[config.mk]
export PLATFORM = ihp-sg13g2
export DESIGN_NAME = chan_512_bin_loader_flat
export DESIGN_NICKNAME = d
export VERILOG_FILES = /design/src/rtl/chan_512_bin_loader_if.sv /design/src/rtl/chan_512_bin_loader.sv /design/src/flat_wrapper.sv
export SDC_FILE = /design/constraint.sdc
export NUM_CORES = 1
export LEC_CHECK = 0
export BUFFER_PORTS_ARGS = -buffer_cell sg13g2_buf_1
export CAP_MARGIN = 10
export CORE_MARGIN = 18
export CORE_UTILIZATION = 40
export CTS_BUF_LIST = sg13g2_buf_16
export CTS_CLUSTER_DIAMETER = 120
export DETAILED_ROUTE_END_ITERATION = 16
export GPL_TIMING_DRIVEN = 0
export PLACE_DENSITY_LB_ADDON = 0.15
export SYNTH_ARGS = -nofsm -noshare
export SYNTH_HDL_FRONTEND = slang
export SYNTH_SLANG_ARGS = --single-unit
[constraint.sdc]
create_clock -name user_clk -period 3.45 [get_ports user_clk]
set_input_delay 0.1725 -clock user_clk [delete_from_list [all_inputs] [get_ports user_clk]]
set_output_delay 0.1725 -clock user_clk [all_outputs]
set_load 0.1 [all_outputs]
[src/rtl/chan_512_bin_loader_if.sv]
// Channel-select table write port: one entry written per cycle while tbl_we is high.
interface chan_512_bin_loader_if #(
  parameter int ADDR_W = 9,
  parameter int DATA_W = 16
);
  logic              tbl_we;
  logic [ADDR_W-1:0] tbl_addr;
  logic [DATA_W-1:0] tbl_data;

  modport master (output tbl_we, tbl_addr, tbl_data);
  modport slave  (input  tbl_we, tbl_addr, tbl_data);
endinterface

[src/rtl/chan_512_bin_loader.sv]
// Turns software load-bins strobes into channel-select table writes or a full clear sweep.
// Latency 3 edges from register change to first write; no backpressure, one pending write, excess strobes set ovr.
module chan_512_bin_loader #(
  parameter int ADDR_W = 9,
  parameter int DATA_W = 16
) (
  input  logic                         user_clk,
  input  logic                         user_rst,
  input  logic [31:0]                  user_data_out,
  chan_512_bin_loader_if.master        tbl,
  output logic                         busy,
  output logic [15:0]                  load_count,
  output logic                         ovr
);

  localparam logic [31:0] FIELD_MASK = 32'hC000_0000
                                     | (((32'd1 << ADDR_W) - 32'd1) << 16)
                                     | ((32'd1 << DATA_W) - 32'd1);

  typedef enum logic [1:0] {IDLE, WRITE, CLEAR} state_t;

  state_t            state, state_nxt;
  logic [31:0]       q1, q2;
  logic              q1_vld, q2_vld, armed, h31, h30;
  logic              stable, wr_req, clr_req, take_pend, wr_direct, store;
  logic [ADDR_W-1:0] req_addr, pend_addr, addr_r, addr_nxt;
  logic [DATA_W-1:0] req_data, pend_data, data_r, data_nxt;
  logic              pend_vld;

  // Ignored bits are masked so their skew cannot hold off a real command.
  assign stable   = q2_vld && (((q1 ^ q2) & FIELD_MASK) == 32'd0);
  assign wr_req   = armed && stable && q2[31] && !h31;
  assign clr_req  = armed && stable && q2[30] && !h30;
  assign req_addr = q2[16 +: ADDR_W];
  assign req_data = q2[DATA_W-1:0];
  assign store    = wr_req && !wr_direct;

  always_ff @(posedge user_clk or posedge user_rst) begin
    if (user_rst) begin
      q1     <= '0;
      q2     <= '0;
      q1_vld <= 1'b0;
      q2_vld <= 1'b0;
      armed  <= 1'b0;
      h31    <= 1'b0;
      h30    <= 1'b0;
    end else begin
      q1     <= user_data_out;
      q2     <= q1;
      q1_vld <= 1'b1;
      q2_vld <= q1_vld;
      if (stable) begin
        armed <= 1'b1;
        h31   <= q2[31];
        h30   <= q2[30];
      end
    end
  end

  // During CLEAR the address register doubles as the sweep counter.
  always_comb begin
    state_nxt = state;
    addr_nxt  = addr_r;
    data_nxt  = data_r;
    take_pend = 1'b0;
    wr_direct = 1'b0;
    case (state)
      IDLE: begin
        if (clr_req) begin
          state_nxt = CLEAR;
          addr_nxt  = '0;
          data_nxt  = '0;
        end else if (pend_vld) begin
          state_nxt = WRITE;
          take_pend = 1'b1;
          addr_nxt  = pend_addr;
          data_nxt  = pend_data;
        end else if (wr_req) begin
          state_nxt = WRITE;
          wr_direct = 1'b1;
          addr_nxt  = req_addr;
          data_nxt  = req_data;
        end
      end
      WRITE: begin
        if (clr_req) begin
          state_nxt = CLEAR;
          addr_nxt  = '0;
          data_nxt  = '0;
        end else begin
          state_nxt = IDLE;
        end
      end
      CLEAR: begin
        data_nxt = '0;
        if (clr_req) begin
          addr_nxt = '0;
        end else if (&addr_r) begin
          if (pend_vld) begin
            state_nxt = WRITE;
            take_pend = 1'b1;
            addr_nxt  = pend_addr;
            data_nxt  = pend_data;
          end else begin
            state_nxt = IDLE;
          end
        end else begin
          addr_nxt = addr_r + 1'b1;
        end
      end
      default: state_nxt = IDLE;
    endcase
  end

  always_ff @(posedge user_clk or posedge user_rst) begin
    if (user_rst) begin
      state      <= IDLE;
      addr_r     <= '0;
      data_r     <= '0;
      load_count <= '0;
      pend_vld   <= 1'b0;
      pend_addr  <= '0;
      pend_data  <= '0;
      ovr        <= 1'b0;
    end else begin
      state  <= state_nxt;
      addr_r <= addr_nxt;
      data_r <= data_nxt;
      if (state_nxt == WRITE) load_count <= load_count + 16'd1;
      // A slot being drained this cycle can take the new request without loss.
      if (store) begin
        if (pend_vld && !take_pend) begin
          ovr <= 1'b1;
        end else begin
          pend_vld  <= 1'b1;
          pend_addr <= req_addr;
          pend_data <= req_data;
        end
      end else if (take_pend) begin
        pend_vld <= 1'b0;
      end
    end
  end

  assign tbl.tbl_we   = (state != IDLE);
  assign tbl.tbl_addr = addr_r;
  assign tbl.tbl_data = data_r;
  assign busy         = (state != IDLE) || pend_vld;

endmodule

[src/flat_wrapper.sv]
// flat-port wrapper written by rule: the top's interface ports become plain ports
module chan_512_bin_loader_flat 
#(
  parameter int ADDR_W = 9,
  parameter int DATA_W = 16
)
  (user_clk, user_rst, user_data_out, busy, load_count, ovr, tbl_tbl_we, tbl_tbl_addr, tbl_tbl_data);
  chan_512_bin_loader_if #(.ADDR_W(ADDR_W), .DATA_W(DATA_W)) tbl_i ();
  input  logic user_clk;
  input  logic user_rst;
  input  logic [31:0] user_data_out;
  output logic busy;
  output logic [15:0] load_count;
  output logic ovr;
  output wire logic [$bits(tbl_i.tbl_we)-1:0] tbl_tbl_we;
  output wire logic [$bits(tbl_i.tbl_addr)-1:0] tbl_tbl_addr;
  output wire logic [$bits(tbl_i.tbl_data)-1:0] tbl_tbl_data;
  assign tbl_tbl_we = tbl_i.tbl_we;
  assign tbl_tbl_addr = tbl_i.tbl_addr;
  assign tbl_tbl_data = tbl_i.tbl_data;
  chan_512_bin_loader #(.ADDR_W(ADDR_W), .DATA_W(DATA_W)) u_core (.user_clk(user_clk), .user_rst(user_rst), .user_data_out(user_data_out), .tbl(tbl_i), .busy(busy), .load_count(load_count), .ovr(ovr));
endmodule
==> flow_summary.toml, run 1 <==
[status]
status = "finished, violations left"
violations = "fanout limit"

[final_layout]
fill_cells = 1324
areaGrowthSynthToFinish_pct = 34.2
seqCellArea_um2 = 6320
multi_input_area_um2 = 3540
fin_area_um2 = 13700
finish.net_count = 695
drive_above_1_share_pct = 9.55
antennaDiodeCount = 0

[worst_setup_path]
cpMostUsedCell = "buf_1"
r2r_cells = 15
cpPeakStageDelay_ns = 0.24
slowest_stage = "buf_1"
crit_start = "u_core.tbl.tbl_addr[0]"
worstPathMaxFanout = 8
critPathRequiredTime_ns = 3.61
r2r_start = "u_core.tbl.tbl_addr[0]"
start_kind = "flip-flop"
cp_top_family = "buffers and inverters"
reg2reg_to = "u_core.pend_data[13]"
r2r_setup_slack_ns = 1.03
end_kind = "flip-flop"
cp_num_buf_inv = 9
arrival_ns = 2.58
path_cells = "buf_8 > and4_1 > buf_8 > buf_1 > nand3_1 > buf_1 > a21oi_1 > o21ai_1 > buf_2 > buf_1 > a221oi_1 > buf_2 > buf_4 > buf_1 > mux2_1"
critical_path_class = "flip-flop to flip-flop"

[sta]
post-route-period-util_pct = 70.2
finClkSkew_ns = 0.0114
tightest_slew_ns = 0.446
hold_violations = 0
max_freq_mhz = 413
setup_viol_count_final = 0
max_slew_margin_pct = 82.2
fin_crit_ns = 2.42
drv_slew = 0
rsz0062_at_grt = "false"
drv_fanout = 1

[cts]
cts.sinks = 129
root_buffer = "buf_16"
cts.clk_slew.worst_paths_ns = 0.02
cts_resized = 0
clock_latency_ns = 0.29
clk_path_buf_depth = 3
cts_tree = "done"
htree_levels = 5
cts_made_buffers = 49

[power]
p_leak_nw = 839
power_density_nw_per_um2 = 353
ir_drop_mv = 6.31
fin_total_pwr_mw = 4.85

[placed_design]
placed_area_um2 = 11000
gp_congestion = 0.508
portBuffers = 72
hpwlAfterDp_um = 15100

[logic_synthesis]
syn_area_per_cell_um2 = 21.8
ys_ff_latch = 129
ys_seq_area_share_pct = 61.9
synth_area_um2 = 10200
synth_top_cell_by_area = "dfrbpq_1"
syn_inst = 469
synth_area_leaders = "dfrbpq_1 62%, mux2_1 6.9%, xor2_1 3.8%"
ys_warn_count = 1
synth.distinct_cells = 33
syn-num-nets = 503
synth_top_area_share_pct = 61.9

[floorplanning]
die_h_um = 196
die_w_um = 196
tap_cells = 0
rows = 42
start_util_pct = 40.4
ioPinCount = 78
core_area_um2 = 25300
dieArea_um2 = 38300

[grt]
antenna_found_initial = 0
grt_pass1_wl_um = 31900
grt_pass1_vias = 4536
grtUsageTotal_pct = 7.31
grt_max_degree = 17
overflow = 0

[route]
wl_um = 20400
wl_per_cell_um = 30.8
via_per_inst = 6.31
drcViolationCount = 0
vias = 4164
firstDrtPassIters = 4
drt-initial-drc-count = 212
ant_nets = 0

[hold_path]
min_to = "u_core.q2_vld"
hp-start = "u_core.q1_vld"
hold_path_class = "flip-flop to flip-flop"
min_path_cells = 0

[flow_run]
drv_cap = 0
==> cell families (layout without fill, tap and decap cells) <==
logic type / count (synthesis) / in the layout / synth area share (%)
mux: 39 / 39 / 6.93
xor+xnor: 46 / 46 / 6.54
buf+inv: 42 / 233 / 3.37
simple gates: 143 / 143 / 12.9
other cells: 1 / 1 / 0.0710
compound gates: 69 / 69 / 8.28
flops: 129 / 129 / 61.9
==> worst register-to-register path: cells and delay by family (launching register included) <==
kind	cells	stage delay (ns)
simple gates	2	0.25
flops	1	0.19
compound gates	3	0.37
buf+inv	9	1.25
mux	1	0.22
==> metal layers <==
layer	global-route usage (%)	up-vias	routed length [um]
Metal5	0	-	0
Metal4	0.243	0	278
Metal1	-	2160	-
Metal3	12.0	49	9430
Metal2	17.6	1955	10700
==> flip-flops by register name (all words and copies together), names as in the netlist, 2 cells and up <==
name / flops
u_core.q1: 27
u_core.pend_data: 16
u_core.pend_addr: 9
u_core.tbl.tbl_addr: 9
u_core.q2: 27
u_core.state: 2
u_core.tbl.tbl_data: 16
u_core.load_count: 16
==> layout by cell type, fill, tap and decap left out, drive strengths merged, types with 6 or more instances in the layout <==
cell type / netlist / routed
nor3: 17 / 17
a21o: 22 / 22
nand2b: 7 / 7
mux2: 39 / 39
nor4: 12 / 12
o21ai: 8 / 8
nand3: 10 / 10
dlygate4sd3: 0 / 27
buf: 30 / 193
xnor2: 19 / 19
nand2: 52 / 52
xor2: 27 / 27
and2: 8 / 8
a21oi: 11 / 11
nand4: 11 / 11
nor2: 6 / 6
inv: 12 / 13
dfrbpq: 129 / 129
a221oi: 23 / 23
==> cell type report <==
type                    count  area share [%]
flip-flops and latches    129            46.1
multi-input cells         297            25.8
clock buffers              49            16.2
repair buffers            141            9.25
plain buffers              30            2.04
inverters                  12           0.476
tie cells                   1          0.0529
clock inverters             1          0.0397
==> worst max path at each step <==
stage	end	slack (ns)	cells past startpoint
6_report	u_core.pend_data[13]	1.03	15
3_5_place_dp	u_core.pend_data[13]	1.06	15
3_3_place_gp	u_core.tbl.tbl_data[13]	-0.03	2
5_1_grt	u_core.pend_data[13]	0.84	15
4_1_cts	u_core.pend_data[14]	1.03	15
2_1_floorplan	u_core.armed	0.86	1
==> stage by stage <==
| step | util [%] | hold slack (ns) | worst slack [ns] | std cells | setup TNS (ns) |
|---|---|---|---|---|---|
| floorplan | - | 0.184 | 0.864 | 469 | 0 |
| global placement | 42.4 | 0.185 | -0.0284 | 541 | -1.19 |
| detailed placement | 43.6 | 0.186 | 1.06 | 583 | 0 |
| CTS | 54.2 | 0.194 | 1.03 | 660 | 0 |
| global route | 54.2 | 0.200 | 0.839 | 660 | 0 |
| finish | 54.2 | 0.192 | 1.03 | 660 | 0 |
==> power by group <==
group / internal (mW) / switching (mW)
Combinational: 0.0416 / 0.0420
Sequential: 2.04 / 0.0161
Clock: 2.05 / 0.656
==> Yosys cell counts (all sizes together) <==
cell type	count
nand3b	2
nand3	10
nand2b	7
inv	12
and2	8
or4	4
a221oi	23
nor4	12
nand2	52
a21oi	11
nand4	11
and4	4
nor2b	4
o21ai	8
buf	30
mux2	39
xnor2	19
or2	2
a22oi	5
xor2	27
nor3	17
a21o	22
and3	4
dfrbpq	129
tiehi	1
nor2	6
==> repair_timing <==
item,4_1_cts,5_1_grt
hold endpoints to repair,27,0
hold buffers,27,0
setup buffers,0,0
No activity file was read; power rests on OpenSTA's default activity.
==> inputs of run 2 (changes only) <==
--- a/config.mk
+++ b/config.mk
@@ -5,6 +5,7 @@
 export SDC_FILE = /design/constraint.sdc
 export NUM_CORES = 1
 export LEC_CHECK = 0
+export ABC_AREA = 1
 export BUFFER_PORTS_ARGS = -buffer_cell sg13g2_buf_1
 export CAP_MARGIN = 10
 export CORE_MARGIN = 18
==> constraint.sdc (replaced) <==
create_clock -name user_clk -period 2.3 [get_ports user_clk]
set_input_delay 0.115 -clock user_clk [delete_from_list [all_inputs] [get_ports user_clk]]
set_output_delay 0.115 -clock user_clk [all_outputs]
set_load 0.1 [all_outputs]
==> run 2 against run 1 <==
Effect of this change: the flow still finishes with violations (fanout limit); non-clock buffer count rose by 17; critical endpoint is now u_core.pend_data[11]; via count is 31% higher; sequential power rose by 51%; count of clock-buffer cells in the layout did not move; synthesized cell count is 70% higher; critical path depth rose by 4; first-iteration DRC count up 10%; maximum frequency grew 18%; die area increased by 13%; core utilization fell by 1.1 points; largest cell class unchanged; area after synthesis increased by 15%.
==> flow_summary.toml, run 2 <==
[status]
status = "finished, violations left"
violations = "fanout limit"

[sta]
fin_crit_ns = 2.05
rsz0062_at_grt = "false"
post-route-period-util_pct = 89.3
setup_viol_count_final = 0
tightest_slew_ns = 0.435
fin_ws_ns = 0.247
hold_violations = 0
max_slew_margin_pct = 82.6
finClkSkew_ns = 0.00345
drv_slew = 0
max_freq_mhz = 487
drv_fanout = 1

[logic_synthesis]
synth_area_um2 = 11800
synthTopCellsByCount = "255 x nand2_1, 129 x dfrbpq_1, 81 x inv_1, 69 x nor2_1, 66 x nand3_1"
syn_area_per_cell_um2 = 14.8
synth_top_cell_by_area = "dfrbpq_1"
synth_ff_type = "dfrbpq_1"
synth_area_leaders = "dfrbpq_1 54%, nand2_1 16%, nand3_1 5.1%"
synth.distinct_cells = 25
ys_ff_latch = 129
syn_inst = 796
synth_top_area_share_pct = 53.6
syn-num-nets = 830
ys_seq_area_share_pct = 53.6
synth_most_common_cell = "nand2_1"
ys_warn_count = 1

[final_layout]
fin_util_pct = 53.1
areaGrowthSynthToFinish_pct = 31.1
fin_area_um2 = 15500
seqCellArea_um2 = 6320
final_cell_mix = "252 x nand2_1, 140 x buf_1, 127 x dfrbpq_1, 80 x inv_1, 67 x nor2_1"
multi_input_area_um2 = 4730
antennaDiodeCount = 0
fill_cells = 1651
largestRegisters = "u_core.q1: 27 flops, u_core.q2: 27 flops"
drive_above_1_share_pct = 12.7
finish.net_count = 1038
final_common_cell = "nand2_1"

[cts]
root_buffer = "buf_16"
cts_tree = "done"
clk_path_buf_depth = 3
cts_made_buffers = 49
clock_latency_ns = 0.28
cts.clk_slew.worst_paths_ns = 0.02
htree_levels = 5
cts.sinks = 129

[worst_setup_path]
cpMostUsedCell = "nand2_2"
critical_path_class = "flip-flop to flip-flop"
slowest_stage = "dfrbpq_1"
end_kind = "flip-flop"
cp_num_buf_inv = 6
cp_top_family = "simple AND/OR/NAND/NOR gates"
start_kind = "flip-flop"
cpPeakStageDelay_ns = 0.23
r2r_start = "u_core.q2[12]"
arrival_ns = 2.22
r2r_setup_slack_ns = 0.25
crit_start = "u_core.q2[12]"
path_cells = "nor2_1 > nor2_1 > nand2_1 > nor2_1 > nand3_1 > nor2_2 > nand3_1 > buf_2 > buf_2 > and2_1 > nand2_2 > nand2_2 > buf_8 > buf_2 > nand2_2 > buf_8 > buf_4 > nand2_2 > nand2_2"
worstPathMaxFanout = 8
critPathRequiredTime_ns = 2.46

[route]
firstDrtPassIters = 4
ant_nets = 0
vias = 5471
drcViolationCount = 0
via_per_inst = 5.45
wl_per_cell_um = 23.7
wl_um = 23700
drt-initial-drc-count = 234

[floorplanning]
dieArea_um2 = 43100
start_util_pct = 40.5
die_h_um = 208
core_area_um2 = 29100
tap_cells = 0
rows = 45
die_w_um = 208
ioPinCount = 78

[power]
power_density_nw_per_um2 = 474
power_frac_comb_pct = 2.5
p_leak_nw = 969
ir_drop_mv = 7.20
power_frac_seq_pct = 42.1
swShare_pct = 15.3
clkPwrFrac_pct = 55.4
fin_total_pwr_mw = 7.34
p_switching_mw = 1.12
intPower_mw = 6.22

[placed_design]
portBuffers = 72
gp_congestion = 0.502
placed_area_um2 = 12700
pre_cts_ws_ns = -0.110
hpwlAfterDp_um = 18100

[hold_path]
hold_path_class = "flip-flop to flip-flop"
hp-start = "u_core.q1_vld"

[grt]
overflow = 0
grtUsageTotal_pct = 7.57
antenna_found_initial = 0
grt_max_degree = 17
grt_pass1_wl_um = 37100
grt_pass1_vias = 5770

[flow_run]
drv_cap = 0
run 2: cells by family (layout without fill, tap and decap cells):
family	after synthesis	count (layout)	share of synthesized area, %
xor gates and xnor gates	21	21	2.58
DFF	129	129	53.6
buffers and inverters	112	319	6.43
AOI/OAI and AO/OA	36	36	2.80
and+or+nand+nor	497	497	34.5
other	1	1	0.0615
run 2: worst paths after layout:
check / to / cells after the start
min: u_core.q2_vld / 0
max in group asynchronous: u_core.q1[19] / 7
max reg2reg: u_core.pend_data[11] / 19
max: u_core.pend_data[11] / 19
min in group asynchronous: u_core.tbl.tbl_addr[4] / 3
min reg2reg: u_core.q2_vld / 0
run 2: what timing repair did:
| item | 4_1_cts | 5_1_grt |
|---|---|---|
| gates cloned | 0 | 0 |
| gates resized for setup | 4 | 15 |
| setup buffers | 3 | 6 |
| hold endpoints to repair | 27 | 0 |
| setup endpoints to repair | 29 | 56 |
| pin swaps | 2 | 6 |
| hold buffers | 27 | 0 |
run 2: layout make-up:
type | count | area share, %
Buffer | 31 | 2.05
Clock buffer | 49 | 14.4
Clock inverter | 1 | 0.0352
Inverter | 81 | 2.87
Multi-Input combinational cell | 554 | 30.6
Sequential cell | 129 | 40.9
Tie cell | 1 | 0.0469
Timing Repair Buffer | 157 | 9.15
run 2: worst reg2reg max path: stages (launching register included):
cell and delay (ns):
dfrbpq_1 0.23, nor2_1 0.08, nor2_1 0.11, nand2_1 0.08, nor2_1 0.06, nand3_1 0.13
nor2_2 0.10, nand3_1 0.08, buf_2 0.09, buf_2 0.12, and2_1 0.13, nand2_2 0.06
nand2_2 0.07, buf_8 0.08, buf_2 0.12, nand2_2 0.08, buf_8 0.10, buf_4 0.13
nand2_2 0.06, nand2_2 0.03
run 2: power groups by stage:
stage / sequential (mW) / combinational (mW) / clock, mW
finish: 3.09 / 0.181 / 4.07
global route: 3.10 / 0.205 / 4.21
CTS: 3.09 / 0.181 / 4.10
detailed placement: 3.11 / 0.152 / 0
global placement: 3.12 / 0.142 / 0
floorplan: 3.10 / 0.101 / 0
run 2: metrics by stage:
step                      TNS, ns  instances  hold WS, ns
after floorplan                 0        796        0.147
after global placement          0        868        0.184
after detailed placement    -2.48        917        0.184
after CTS                       0        997        0.192
after global routing            0       1003        0.197
final                           0       1003        0.191
run 2: metal layers:
layer   track usage, %  part of all wire (%)  wire, um  vias to the layer above
Metal5               0                     0         0                        -
Metal4          0.0516                   1.9       457                        0
Metal3            12.7                    46     10800                       49
Metal2            18.1                    53     12500                     2410
Metal1               -                     -         -                     3012
